==> src/rtl/mem_arbiter.sv <==
// Shares one synchronous MemoryUnit between the CPU fetch and data ports, one transaction per 3 cycles.
// Define MEM_ARB_STARVE_GUARD_EN to add the fetch starvation guard (streak counter, forced fetch).
module mem_arbiter #(
  parameter int unsigned STARVE_LIMIT = 4
) (
  input  logic        clk_i,
  input  logic        rst_n_i,
  input  logic        if_req_i,
  input  logic [31:0] if_addr_i,
  output logic        if_ack_o,
  output logic [31:0] if_rdata_o,
  input  logic        d_req_i,
  input  logic        d_we_i,
  input  logic [31:0] d_addr_i,
  input  logic [31:0] d_wdata_i,
  output logic        d_ack_o,
  output logic [31:0] d_rdata_o,
  output logic [31:0] mem_addr_o,
  output logic [31:0] mem_wdata_o,
  output logic        mem_write_o,
  input  logic [31:0] mem_rdata_i
);

  if (STARVE_LIMIT < 1 || STARVE_LIMIT > 15) begin : g_bad_limit
    $error("mem_arbiter: STARVE_LIMIT must be in 1..15");
  end

  typedef enum logic [1:0] {S_IDLE, S_ISSUE, S_CAPTURE} state_e;

  state_e      state_q, state_d;
  logic        own_d_q, own_d_d;   // 1: data port owns the transaction
  logic        wr_q, wr_d;
  logic [31:0] mem_addr_q, mem_addr_d;
  logic [31:0] mem_wdata_q, mem_wdata_d;
  logic        mem_write_q, mem_write_d;
  logic        if_ack_q, if_ack_d;
  logic        d_ack_q, d_ack_d;
  logic [31:0] if_rdata_q, if_rdata_d;
  logic [31:0] d_rdata_q, d_rdata_d;
  logic        grant_d, grant_if, force_if;

`ifdef MEM_ARB_STARVE_GUARD_EN
  localparam logic [3:0] LIMIT = 4'(STARVE_LIMIT);
  logic [3:0] streak_q, streak_d;

  assign force_if = if_req_i && (streak_q == LIMIT);

  always_comb begin
    streak_d = streak_q;
    if (grant_if)
      streak_d = '0;
    else if (grant_d)
      streak_d = !if_req_i ? 4'd0 : (streak_q == LIMIT) ? streak_q : streak_q + 4'd1;
  end

  always_ff @(posedge clk_i) begin
    if (!rst_n_i) streak_q <= '0;
    else          streak_q <= streak_d;
  end
`else
  assign force_if = 1'b0;
`endif

  always_comb begin
    state_d     = state_q;
    own_d_d     = own_d_q;
    wr_d        = wr_q;
    mem_addr_d  = mem_addr_q;
    mem_wdata_d = mem_wdata_q;
    mem_write_d = mem_write_q;
    if_rdata_d  = if_rdata_q;
    d_rdata_d   = d_rdata_q;
    if_ack_d    = 1'b0;
    d_ack_d     = 1'b0;
    grant_d     = 1'b0;
    grant_if    = 1'b0;
    case (state_q)
      S_IDLE: begin
        if (d_req_i && !force_if) grant_d = 1'b1;
        else if (if_req_i)        grant_if = 1'b1;
        if (grant_d) begin
          mem_addr_d = d_addr_i;
          own_d_d    = 1'b1;
          wr_d       = d_we_i;
          if (d_we_i) begin
            mem_wdata_d = d_wdata_i;
            mem_write_d = 1'b1;
          end
          state_d = S_ISSUE;
        end else if (grant_if) begin
          mem_addr_d = if_addr_i;
          own_d_d    = 1'b0;
          wr_d       = 1'b0;
          state_d    = S_ISSUE;
        end
      end
      S_ISSUE: begin
        mem_write_d = 1'b0;
        state_d     = S_CAPTURE;
      end
      S_CAPTURE: begin
        // Writes complete with an ack but leave d_rdata untouched.
        if (own_d_q) begin
          d_ack_d = 1'b1;
          if (!wr_q) d_rdata_d = mem_rdata_i;
        end else begin
          if_ack_d   = 1'b1;
          if_rdata_d = mem_rdata_i;
        end
        state_d = S_IDLE;
      end
      default: state_d = S_IDLE;
    endcase
  end

  always_ff @(posedge clk_i) begin
    if (!rst_n_i) begin
      state_q     <= S_IDLE;
      own_d_q     <= 1'b0;
      wr_q        <= 1'b0;
      mem_addr_q  <= '0;
      mem_wdata_q <= '0;
      mem_write_q <= 1'b0;
      if_ack_q    <= 1'b0;
      d_ack_q     <= 1'b0;
      if_rdata_q  <= '0;
      d_rdata_q   <= '0;
    end else begin
      state_q     <= state_d;
      own_d_q     <= own_d_d;
      wr_q        <= wr_d;
      mem_addr_q  <= mem_addr_d;
      mem_wdata_q <= mem_wdata_d;
      mem_write_q <= mem_write_d;
      if_ack_q    <= if_ack_d;
      d_ack_q     <= d_ack_d;
      if_rdata_q  <= if_rdata_d;
      d_rdata_q   <= d_rdata_d;
    end
  end

  assign if_ack_o    = if_ack_q;
  assign d_ack_o     = d_ack_q;
  assign if_rdata_o  = if_rdata_q;
  assign d_rdata_o   = d_rdata_q;
  assign mem_addr_o  = mem_addr_q;
  assign mem_wdata_o = mem_wdata_q;
  assign mem_write_o = mem_write_q;

endmodule

==> config.mk <==
export PLATFORM = asap7
export DESIGN_NAME = mem_arbiter
export DESIGN_NICKNAME = d
export VERILOG_FILES = /design/src/rtl/mem_arbiter.sv
export SDC_FILE = /design/constraint.sdc
export NUM_CORES = 1
export LEC_CHECK = 0
export ABC_AREA = 1
export BUFFER_PORTS_ARGS = -buffer_cell BUFx3_ASAP7_75t_R
export CORE_ASPECT_RATIO = 0.6
export CORE_MARGIN = 1
export CORE_UTILIZATION = 35
export CORNER = TC
export CTS_BUF_LIST = BUFx8_ASAP7_75t_R
export DETAILED_ROUTE_END_ITERATION = 8
export MAX_ROUTING_LAYER = M5
export PLACE_DENSITY_LB_ADDON = 0.1
export SLEW_MARGIN = 40
export SYNTH_ARGS = -nofsm -noshare
export SYNTH_HDL_FRONTEND = slang
export SYNTH_SLANG_ARGS = --single-unit
export TNS_END_PERCENT = 30
==> constraint.sdc <==
# times in ps, capacitances in fF
create_clock -name clk_i -period 230 [get_ports clk_i]
set_clock_uncertainty 20 [all_clocks]
set_input_delay 46 -clock clk_i [delete_from_list [all_inputs] [get_ports clk_i]]
set_output_delay 46 -clock clk_i [all_outputs]
set_load 1 [all_outputs]
**Word-level counts from Yosys, hierarchy flattened**

Cells that the tools add are included.

- Bits of input ports: 133
- Register bits: 135
- Output and inout port bits: 131
- Word-level logic and storage cells: 44

- Multiplexer cells: 18
- Reductions and logical operators: 9
- Bitwise gates (word level): 2
- Equal/unequal tests: 5

Operators by type and width:

| cell | number |
|---|---|
| $mux 32 | 2 |
| $mux 1 | 12 |
| $reduce_and 3->1 | 3 |
| $reduce_and 2->1 | 3 |
| $mux 2 | 2 |
| $ne 2x2->1 const B | 2 |
| $pmux 2 s2 | 1 |
| $reduce_bool 2->1 | 2 |
| $ne 3x3->1 const B | 1 |
| $eq 2x1->1 const B | 1 |
| $eq 2x2->1 const B | 1 |
| $logic_not 2->1 | 1 |
| $not 1->1 | 2 |
| $pmux 1 s2 | 1 |

**Depth between registers and ports, before layout**

Gate-level depths: netlist of the first run.

- Depth after elaboration: 6
- Depth in mapped cells: 7
- Gate-level depth less buffers: 5

**Least setup slack after synthesis of the first run**

OpenSTA, ideal clock, no wires.

- Path type: reg-to-reg
- From: register state_q[1]
- To: register mem_addr_q[10], in the netlist mem_addr_o[10]
- Library setup time: 20.6 ps
- Buffers on the path: 1
- Slack: -28.3 ps
- Data required time: 189.4 ps
- Cell stages (with the launch flop): 7
- Period minus slack after synthesis: 258.3 ps
- Arrival: 217.7 ps
- Path through: DFFHQNx1 -> NAND2x2 -> NOR2x2 -> INVx3 -> BUFx3 -> NOR2x1 -> NOR2x1

- Cells in the longest elaborated chain, start to end: 2

RTL lines:

| what | line | source |
|---|---|---|
| start, declared | 30 | `state_e state_q, state_d;` |
| start signal, assigned | 129 | `state_q <= state_d;` |
| $logic_not 2->1 | 77 | `case (state_q)` |
| $reduce_and 2->1 (no source line) | - |  |
| end signal, assigned | 132 | `mem_addr_q <= mem_addr_d;` |
| end, declared | 33 | `logic [31:0] mem_addr_q, mem_addr_d;` |

Every way passes these cells.
A chain may end at the register's enable or synchronous reset.

**Worst setup path in the final report of the first run**

- From: register state_q[1]
- To: register mem_wdata_q[18], in the netlist mem_wdata_o[18]

- Cells in the longest elaborated chain, start to end: 2

RTL lines:

| what | line | source |
|---|---|---|
| $logic_not 2->1 | 77 |  |
| $reduce_and 3->1 (no source line) | - |  |
| end signal, assigned | 133 | `mem_wdata_q <= mem_wdata_d;` |
| end, declared | 34 | `logic [31:0] mem_wdata_q, mem_wdata_d;` |

Every way passes these cells.

==> results of run 1 <==
==> kinds of logic (layout without fill, tap and decap cells) <==
| kind of cell | count (synthesis) | count (layout) | synth area share (%) |
|---|---|---|---|
| compound gates | 261 | 261 | 29.0 |
| simple gates | 208 | 208 | 21.9 |
| buf+inv | 234 | 670 | 11.6 |
| flops | 135 | 135 | 37.5 |
==> stage by stage <==
step           hold slack (ps)  total power, mW  util (%)  setup slack, ps  std cells
2_1_floorplan             35.5             1.05         -            -19.3        838
3_3_place_gp              43.2             1.21      45.1            -4.08       1186
3_5_place_dp              43.9             1.21      45.1            -3.70       1186
4_1_cts                 0.0705             1.81      50.1            -1.61       1365
5_1_grt                  0.569             1.87      50.8            -4.01       1372
6_report                  3.59             1.81      50.8             3.77       1372
==> cells in the final DEF (no fill, tap or decap), types with 2 or more instances in the layout <==
master    count
BUFx6f       35
BUFx3       276
BUFx8        19
NAND2x1      67
BUFx12f       6
INVx3         3
NOR2x2        5
INVx2         7
DFFHQNx1    134
AOI21x1      97
INVx4         4
INVx1       168
BUFx10        2
NOR2x1       66
OAI21x1     161
AND3x1        2
NAND3x1      64
NAND2x2       3
BUFx2       149
==> registers in the layout, indices dropped and copies added, names as in the netlist <==
register,count
own_d_q,1
mem_addr_o,32
mem_wdata_o,32
d_rdata_o,32
d_ack_o,1
mem_write_o,1
if_rdata_o,32
state_q,2
if_ack_o,1
wr_q,1
==> layer usage <==
layer | GRT usage, % | vias up | part of all wire, %
M3 | 15.1 | 389 | 43
M1 | - | 3466 | -
M7 | - | - | 0
M4 | 4.24 | 205 | 8.7
M5 | 3.64 | 0 | 6.7
M2 | 19.7 | 4269 | 42
M6 | - | 0 | 0
==> power by group <==
group | total [mW] | switching (mW) | internal, mW
Sequential | 0.760 | 0.0109 | 0.749
Combinational | 0.487 | 0.268 | 0.220
Clock | 0.565 | 0.271 | 0.294
==> path summary, 6_finish.rpt <==
check,startpoint,slack [ps],to,cells past startpoint
worst max-delay path,state_q[1],4,mem_wdata_o[18],6
worst min-delay path,if_addr_i[8],4,mem_addr_o[8],5
worst max register to register,state_q[1],4,mem_wdata_o[18],6
worst min register to register,if_rdata_o[30],43,if_rdata_o[30],3
==> what timing repair did <==
action                     in CTS  in global routing
cloned                          0                  2
setup endpoints to repair       7                116
setup buffers                   0                  4
gates resized for setup         0                 25
hold buffers                  148                  1
pin swaps                       1                  1
hold endpoints to repair      124                  1
==> critical path: stages, from the launching register on <==
cell and delay, ps:
DFFHQNx1 68, NAND2x2 21, BUFx6f 25, NOR2x2 19, BUFx6f 27, NAND2x1 14, AOI21x1 13
==> area by class of cell <==
| type | count | area (µm²) | area share (%) |
|---|---|---|---|
| sequential | 135 | 39.4 | 26.3 |
| multi-input combinational | 469 | 53.8 | 35.9 |
| clock buffer | 19 | 3.32 | 2.22 |
| inverter | 170 | 7.57 | 5.05 |
| clock inverter | 12 | 0.758 | 0.506 |
| timing repair buffer | 469 | 42.2 | 28.2 |
| tap | 98 | 2.86 | 1.91 |
==> summary.txt, run 1 <==
Status
  • Outcome: completed

Cells and area
  • Layout area overhead: 42.6%
  • FILL cells: 1626
  • Share of layout cells above drive strength 1: 40.3%
  • Fin area: 150 µm²
  • Layout Nets: 1395
  • Ant. Diodes: 0

Route
  • DR WL M3: 1.12 mm
  • Detailed Route Iter0 Violations: 107
  • Drt pass-1 iters: 4
  • Post-route ant nets: 0
  • DR WL/cell: 1.91 µm
  • Vias per std cell: 6.07
  • Detailed Route WL: 2.62 mm
  • DRT M2 WL: 1.10 mm
  • Wire length on M4: approximately 230 µm
  • DRC viols: 0
  • Vias: 8329

Synth
  • Post-synth cell types: 18
  • Register area share after synthesis: 37.5%
  • Most area-hungry cell type in the Yosys netlist: DFFHQNx1
  • Syn Inst Count: 838
  • Top-count cell post-synth: INVx1
  • Ranking of synthesized cells by area: DFFHQNx1 37%, OAI21x1 18%, AOI21x1 11%
  • Mapped Avg Cell Area: 0.125 µm²
  • Commonest cells post-synth: 168 x INVx1, 161 x OAI21x1, 135 x DFFHQNx1, 97 x AOI21x1, 70 x NOR2x1
  • Prevailing post-synth register cell: DFFHQNx1
  • FF+latch count, synth: 135
  • Share of flip-flops with an asynchronous set or reset: 0%
  • Synth top area share: a little under two fifths
  • Synth Cell Area: 105 µm²
  • Post-Syn Nets: around 970
  • Syn. warnings: 1

Floorplan
  • Die height: 15.4 µm
  • Initial cell density of the core: between 30% and 40%
  • Core footprint: 295 µm²
  • Die footprint: 376 µm²
  • Die span in x: 24.4 µm
  • I/O Pins: 264
  • Core Rows: between 40 and 50

Worst setup path
  • Crit path required time: 259 ps
  • Critical Path Fanout Max: 10
  • Kind of critical path: flip-flop to flip-flop
  • Worst Path Arrival: 255 ps
  • CP Capture Type: flip-flop
  • Startpoint types: flip-flop

Placement
  • Port Buf Inserts: 263
  • Final HPWL DP: 1.96 mm
  • Placed Area: 133 µm²
  • Final weighted congestion in routability-driven placement: 0.566

Power and ir drop
  • Max IR drop VDD: 4.71 mV
  • Leakage: 145 nW
  • Pwr Density: approximately 12000 nW/µm²

Global route
  • Pin count of the biggest net entering global routing: 35
  • First-pass GRT wire length: 4.11 mm
  • GR Overflow Total: 0
  • Vias in the first global route: 8037
  • GRT Resource Usage Total: 11.2%

Clock tree
  • Clock tree from TritonCTS: built
  • CTS buffer count: 17
  • TritonCTS Sinks: 135
  • Clock buffer depth: 2
  • Clock Latency Late Sink: between 60 and 70 ps
  • Root buffer cell: BUFx8
  • CTS clk-pin slew, worst paths: 16 ps
  • H-tree Lvls: 4

Timing
  • Minimum clock period: 226 ps
  • Crit share post-route: 98.4%
  • RSZ-0062 raised after global routing: true
  • Worst rel slew slack: 68.6%
  • Slew @ Worst Pin: 100 ps
  • Fmax: 4420 MHz
  • Fin Setup TNS: 0 ps
  • Max-slew violation count: 0
  • Final hold violation count: 0
  • Final setup violation count: 0

Job
  • Max Cap Viol: 0

Hold path
  • Hold Crit Class: input pin to flip-flop
(Power assumes the default switching activity.)
==> run 2, diff against run 1 <==
PLACE_DENSITY = 0.59   (was default)
PLACE_DENSITY_LB_ADDON = default   (was 0.1)
==> run 2 against run 1 <==
  * The flow now finishes with violations (setup timing)
  * Sequential power about the same
  * Maximum frequency decreased by 2.0%
  * Register-to-register slack got worse by 5 ps
  * Critical path depth unchanged
  * Die area unchanged
  * First-iteration DRC count increased by 49%
  * Clock power increased by 8.8%
  * Global-route usage increased by 0.095 points
==> summary.txt, run 2 (synthesized netlist as in run 1, its figures left out) <==
Job
  • Max Cap Viol: 0

Timing
  • Minimum clock period: 231 ps
  • Worst rel slew slack: 67.0%
  • Crit share post-route: 100%
  • Fmax: 4330 MHz
  • Fin Setup TNS: -1.11 ps
  • Final setup violation count: 3
  • Final hold violation count: 0
  • Final WS setup: -0.759 ps
  • RSZ-0062 raised after global routing: true
  • Max-slew violation count: 0
  • Slew @ Worst Pin: 106 ps
  • Hold slack: around 3.2 ps

Route
  • DR WL M3: approximately 1.1 mm
  • Detailed Route WL: approximately 2.6 mm
  • Post-route ant nets: 0
  • Wire length on M4: around 280 µm
  • Vias per std cell: 6.15
  • DR WL/cell: 1.92 µm
  • DRC viols: 0
  • DRT M2 WL: 1.07 mm
  • Detailed Route Iter0 Violations: 159
  • Drt pass-1 iters: 2
  • Vias: between 8000 and 9000

Power and ir drop
  • Leakage: 149 nW
  • Max IR drop VDD: ~5.9 mV
  • Total power: approximately 1.9 mW
  • Pwr Density: approximately 12000 nW/µm²

Clock tree
  • CTS buffer count: 17
  • Root buffer cell: BUFx8
  • Clock tree from TritonCTS: built
  • TritonCTS Sinks: 135
  • Clock buffer depth: 2
  • H-tree Lvls: 4
  • Clock Latency Late Sink: 63 ps
  • CTS clk-pin slew, worst paths: 16 ps

Global route
  • First-pass GRT wire length: 4.16 mm
  • Vias in the first global route: between 8000 and 9000
  • GR Overflow Total: 0
  • GRT Resource Usage Total: 11.3%
  • Pin count of the biggest net entering global routing: 47

Floorplan
  • Initial cell density of the core: between 30% and 40%
  • I/O Pins: 264
  • Die height: 15.4 µm
  • Die footprint: ~380 µm²
  • Die span in x: around 24 µm
  • Core Rows: 49
  • Core footprint: 295 µm²

Placement
  • DP Cell Count: 1185
  • Final HPWL DP: 1.97 mm
  • Final weighted congestion in routability-driven placement: 0.567
  • Pre-CTS setup slack: -6.25 ps
  • Port Buf Inserts: 263

Worst setup path
  • Critical path's slowest cell: DFFHQNx1
  • CP delay by family, top: buffers and inverters
  • Startpoint types: flip-flop
  • Critical Path Fanout Max: 8
  • Worst reg2reg path endpoint: d_rdata_o[3]
  • Critical Path End: d_rdata_o[3]
  • Critical Path Source: state_q[1]
  • Count of cells along the worst register-to-register path: 6
  • CP Capture Type: flip-flop
  • Crit-path max cell delay: 71 ps
  • Stages on the worst setup path: 6
  • Reg2Reg Setup Slack: -0.8 ps
  • Crit path required time: 260 ps
  • Bufs and invs on worst path: 3
  • Kind of critical path: flip-flop to flip-flop
  • Worst Path Arrival: 261 ps
  • Reg-to-reg critical path startpoint: state_q[1]
  • Crit-path cells: BUFx3, NOR2x2, BUFx6f, BUFx12f, NAND3x1, AOI21x1

Cells and area
  • Ant. Diodes: 0
  • Share of layout cells above drive strength 1: between 40% and 50%
  • FILL cells: approximately 1600
  • Commonest cells after routing, fill and taps aside: 278 x BUFx3, 161 x OAI21x1, 158 x BUFx2
  • Commonest non-fill, non-tap cell in the layout: BUFx3
  • Layout Nets: around 1400
  • Final std cells w/o fill: approximately 1400
  • Layout area overhead: 45.1%

Status
  • Outcome: finished, violations left
  • Failing checks: setup timing

Hold path
  • Hold Crit Class: input pin to flip-flop
run 2: changes by cell type in the layout (fill, tap and decap cells not counted), moves of 3 or more:
cell / before / now
BUFx6f: 35 / 25
NAND3x1: 64 / 55
INVx1: 168 / 156
INVx2: 7 / 15
BUFx2: 149 / 158
BUFx10: 2 / 5
NAND3x2: 0 / 9
run 2: final cells by class:
cell class / count / area (µm²) / area share [%]
Timing Repair Buffer: 476 / 43.2 / 28.3
Clock inverter: 11 / 0.875 / 0.574
Inverter: 170 / 7.70 / 5.05
Clock buffer: 21 / 3.67 / 2.41
Sequential cell: 135 / 39.4 / 25.8
Tap cell: 98 / 2.86 / 1.87
Multi-Input combinational cell: 469 / 54.8 / 36.0
run 2: power breakdown:
part	switching [mW]	internal, mW
clock	0.287	0.327
sequential	0.0116	0.749
combinational	0.273	0.222
run 2: worst min-delay path by stage:
| stage | start | endpoint | slack [ps] | cells past startpoint |
|---|---|---|---|---|
| floorplan | d_wdata_i[0] | mem_wdata_o[0] | 35 | 2 |
| global placement | mem_wdata_o[27] | mem_wdata_o[27] | 43 | 3 |
| detailed placement | mem_wdata_o[1] | mem_wdata_o[1] | 44 | 3 |
| CTS | if_addr_i[21] | mem_addr_o[21] | 0.08 | 5 |
| global route | d_wdata_i[0] | mem_wdata_o[0] | 0.01 | 4 |
| finish | d_wdata_i[0] | mem_wdata_o[0] | 3 | 4 |
run 2: routing by layer:
layer  part of all wire [%]  track usage [%]  vias up
M1                        -                -     3472
M7                        0                -        -
M2                       40             19.5     4345
M4                       11             5.24      209
M5                      6.6             3.41        0
M3                       43             15.0      456
M6                        0                -        0
run 2: what timing repair did:
action | CTS | global route
hold buffers | 156 | 2
setup buffers | 1 | 2
pin swaps | 7 | 24
gates resized for setup | 3 | 41
cloned | 0 | 2
setup endpoints to repair | 46 | 134
hold endpoints to repair | 129 | 2
run 2: worst reg2reg max path: stages (launching register included):
cell and delay [ps]:
DFFHQNx1 71, BUFx3 33, NOR2x2 14, BUFx6f 25, BUFx12f 28, NAND3x1 14
AOI21x1 14
run 2: metrics by stage:
stage	instance area, µm²	util (%)
global route	152	51.7
floorplan	106	-
CTS	149	50.6
finish	152	51.7
global placement	133	45.1
detailed placement	133	45.1
==> run 3, diff against run 2 <==
ABC_AREA = default   (was 1)
CORE_ASPECT_RATIO = default   (was 0.6)
PLACE_DENSITY = 0.6   (was 0.59)
clock period = 200 ps   (was 230 ps; I/O delays follow)
==> run 3 against run 2 <==
  * The flow still finishes with violations (setup timing)
  * Critical path depth shrank 2
  * Total power grew 11%
  * Critical endpoint is now d_rdata_o[11]
  * Flip-flop and latch count is the same
  * Global-route usage grew 0.76 points
  * Synthesized area shrank 17%
  * Sequential share of layout area grew 4.9 points
  * Hold slack gained 0.14 ps
  * Clock-buffer cell count shrank 2
  * Largest cell class is now sequential cells
  * Final area shrank 16%
  * Via count shrank 11%
  * Critical path type unchanged
  * Die area shrank 16%
  * Cell count shrank 14%
==> summary.txt, run 3 <==
Placement
  • Pre-CTS setup slack: -43.2 ps
  • Port Buf Inserts: between 200 and 300
  • Final weighted congestion in routability-driven placement: 0.582
  • DP Cell Count: 1035
  • Final HPWL DP: 1.66 mm

Worst setup path
  • Startpoint types: flip-flop
  • Count of cells along the worst register-to-register path: 4
  • CP Capture Type: flip-flop
  • Kind of critical path: flip-flop to flip-flop
  • Critical Path Fanout Max: 66
  • Reg-to-reg critical path startpoint: state_q[1]
  • Worst Path Arrival: 286 ps
  • Worst reg2reg path endpoint: d_rdata_o[11]
  • Crit path required time: between 200 and 250 ps
  • Critical Path Source: state_q[1]
  • Reg2Reg Setup Slack: -49 ps
  • Crit-path max cell delay: 66 ps
  • Crit-path cells: BUFx6f, BUFx12f, OR5x1, OA211x2
  • Critical path's slowest cell: DFFHQNx2

Cells and area
  • Ant. Diodes: 0
  • Commonest non-fill, non-tap cell in the layout: BUFx3
  • Commonest cells after routing, fill and taps aside: 288 x BUFx3, 166 x INVx1, 134 x DFFHQNx1
  • Post-Route Utilization: 52.0%
  • Layout area overhead: 47.0%
  • Layout Nets: 1188
  • FILL cells: 1200
  • Share of layout cells above drive strength 1: between 50 and 60%
  • Final std cells w/o fill: 1184

Route
  • Detailed Route Iter0 Violations: 150
  • DRC viols: 0
  • Vias per std cell: 6.39
  • DR WL/cell: 2.06 µm
  • DRT M2 WL: 1.01 mm
  • Detailed Route WL: 2.44 mm
  • Post-route ant nets: 0
  • Wire length on M4: 253 µm
  • DR WL M3: 1.07 mm
  • Vias: 7560
  • Drt pass-1 iters: 4

Clock tree
  • TritonCTS Sinks: ~140
  • H-tree Lvls: 4
  • Clock tree from TritonCTS: built
  • CTS clk-pin slew, worst paths: 19 ps
  • Root buffer cell: BUFx8
  • CTS buffer count: 17
  • Clock Latency Late Sink: 63 ps
  • Clock buffer depth: 2

Synth
  • Post-synth cell types: 20
  • Top-count cell post-synth: INVx1
  • FF+latch count, synth: 135
  • Prevailing post-synth register cell: DFFHQNx1
  • Synth top area share: 45.2%
  • Commonest cells post-synth: 166 x INVx1, 135 x DFFHQNx1, 129 x OA211x2, 49 x BUFx2, 33 x NAND2x1
  • Synth Cell Area: 87.1 µm²
  • Register area share after synthesis: a little under half
  • Mapped Avg Cell Area: about 0.13 µm²
  • Syn. warnings: 1
  • Syn Inst Count: just under 700
  • Share of flip-flops with an asynchronous set or reset: 0%
  • Ranking of synthesized cells by area: DFFHQNx1 45%, OA211x2 17%, INVx1 8.3%
  • Most area-hungry cell type in the Yosys netlist: DFFHQNx1
  • Post-Syn Nets: 808

Timing
  • RSZ-0062 raised after global routing: true
  • Max-slew violation count: 0
  • Minimum clock period: 249 ps
  • Final WS setup: -48.5 ps
  • Final setup violation count: 264
  • Crit share post-route: 124%
  • Worst rel slew slack: about 77%
  • Fmax: 4020 MHz
  • Hold slack: 3.37 ps
  • Slew @ Worst Pin: 73.0 ps
  • Final hold violation count: 0

Power and ir drop
  • Pwr Density: 16200 nW/µm²
  • Leakage: 129 nW
  • Max IR drop VDD: 5.58 mV

Global route
  • GRT Resource Usage Total: 12.1%
  • Pin count of the biggest net entering global routing: 67
  • GR Overflow Total: 0
  • First-pass GRT wire length: around 3.8 mm
  • Vias in the first global route: ~7400

Job
  • Max Cap Viol: 0

Floorplan
  • Die footprint: about 320 µm²
  • Core Rows: 58
  • I/O Pins: around 260
  • Core footprint: about 250 µm²
  • Initial cell density of the core: 35.4%
  • Die height: between 15 and 20 µm
  • Die span in x: 17.8 µm

Hold path
  • Hold path start: d_wdata_i[12]
  • Worst Hold End: mem_wdata_o[12]
  • Hold Crit Class: input pin to flip-flop
  • WHS Path Cells: 3

Status
  • Outcome: finished, violations left
  • Failing checks: setup timing
[run 3: changes by cell type in the layout (fill, tap and decap cells not counted), moves of 10 or more]
cell,delta
NOR2x1,-67
OR5x1,+32
INVx2,-14
NAND2x1,-34
INVx1,+10
OA211x2,+129
OR4x1,+32
AOI211x1,+32
BUFx2,-55
OR2x2,+32
OAI21x1,-160
AOI21x1,-96
BUFx3,+10
NAND3x1,-55
[run 3: power by group]
| group | total [mW] | switching [mW] | internal, mW | leakage (nW) |
|---|---|---|---|---|
| sequential | 0.899 | 0.0233 | 0.876 | 30.2 |
| combinational | 0.468 | 0.197 | 0.271 | 92.8 |
| clock | 0.704 | 0.349 | 0.355 | 5.96 |
| total | 2.07 | 0.569 | 1.50 | 129 |
[run 3: per-layer routing]
layer  up-vias  part of all wire [%]  GRT usage [%]
M1        3061                     -              -
M2        3863                    42           22.0
M3         500                    44           16.6
M4         136                    10           4.30
M5           0                   4.4           2.90
M6           0                     0              -
M7           -                     0              -
[run 3: logic make-up after synthesis]
kind of cell | Yosys count | synth area share, %
simple gates | 140 | 15.7
buf+inv | 233 | 14.6
flops | 135 | 45.2
compound gates | 167 | 24.4
[run 3: worst max-delay path by stage]
stage                            endpoint  slack, ps  cells past startpoint
after CTS                    d_rdata_o[0]        -42                      5
after global routing      mem_wdata_o[16]        -50                      6
after detailed placement    d_rdata_o[15]        -43                      5
after global placement      d_rdata_o[27]        -42                      5
after floorplan             d_rdata_o[25]        -36                      4
final                       d_rdata_o[11]        -49                      4
[run 3: critical path, delay by kind of cell (launching register included)]
family,cells,cell delay [ps]
flip-flops,1,66
AND/OR/NAND/NOR,1,53
buffers and inverters,2,50
AO/OA/AOI/OAI,1,36
[run 3: cell type report]
class	instances	area (µm²)	share of cell area, %
clock buffer	19	3.32	2.60
inverter	168	7.45	5.82
sequential	135	39.4	30.8
tap	116	3.38	2.64
clock inverter	13	1.40	1.09
timing repair buffer	426	38.0	29.7
multi-input combinational	307	35.0	27.4
[run 3: per-stage QoR]
| stage | power (mW) | setup TNS (ps) | instance area, µm² |
|---|---|---|---|
| floorplan | 1.17 | -3962 | 87.3 |
| global placement | 1.34 | -4731 | 114 |
| detailed placement | 1.34 | -4830 | 114 |
| CTS | 2.08 | -6121 | 127 |
| global route | 2.13 | -7622 | 128 |
| finish | 2.07 | -5909 | 128 |
[run 3: repair_timing]
item,in CTS,in global routing
hold buffers,97,6
endpoints found under the hold margin,65,6
setup buffers,5,1
resized for setup,25,3
setup endpoints to repair,263,263
pin swaps,7,10
cloned,8,0
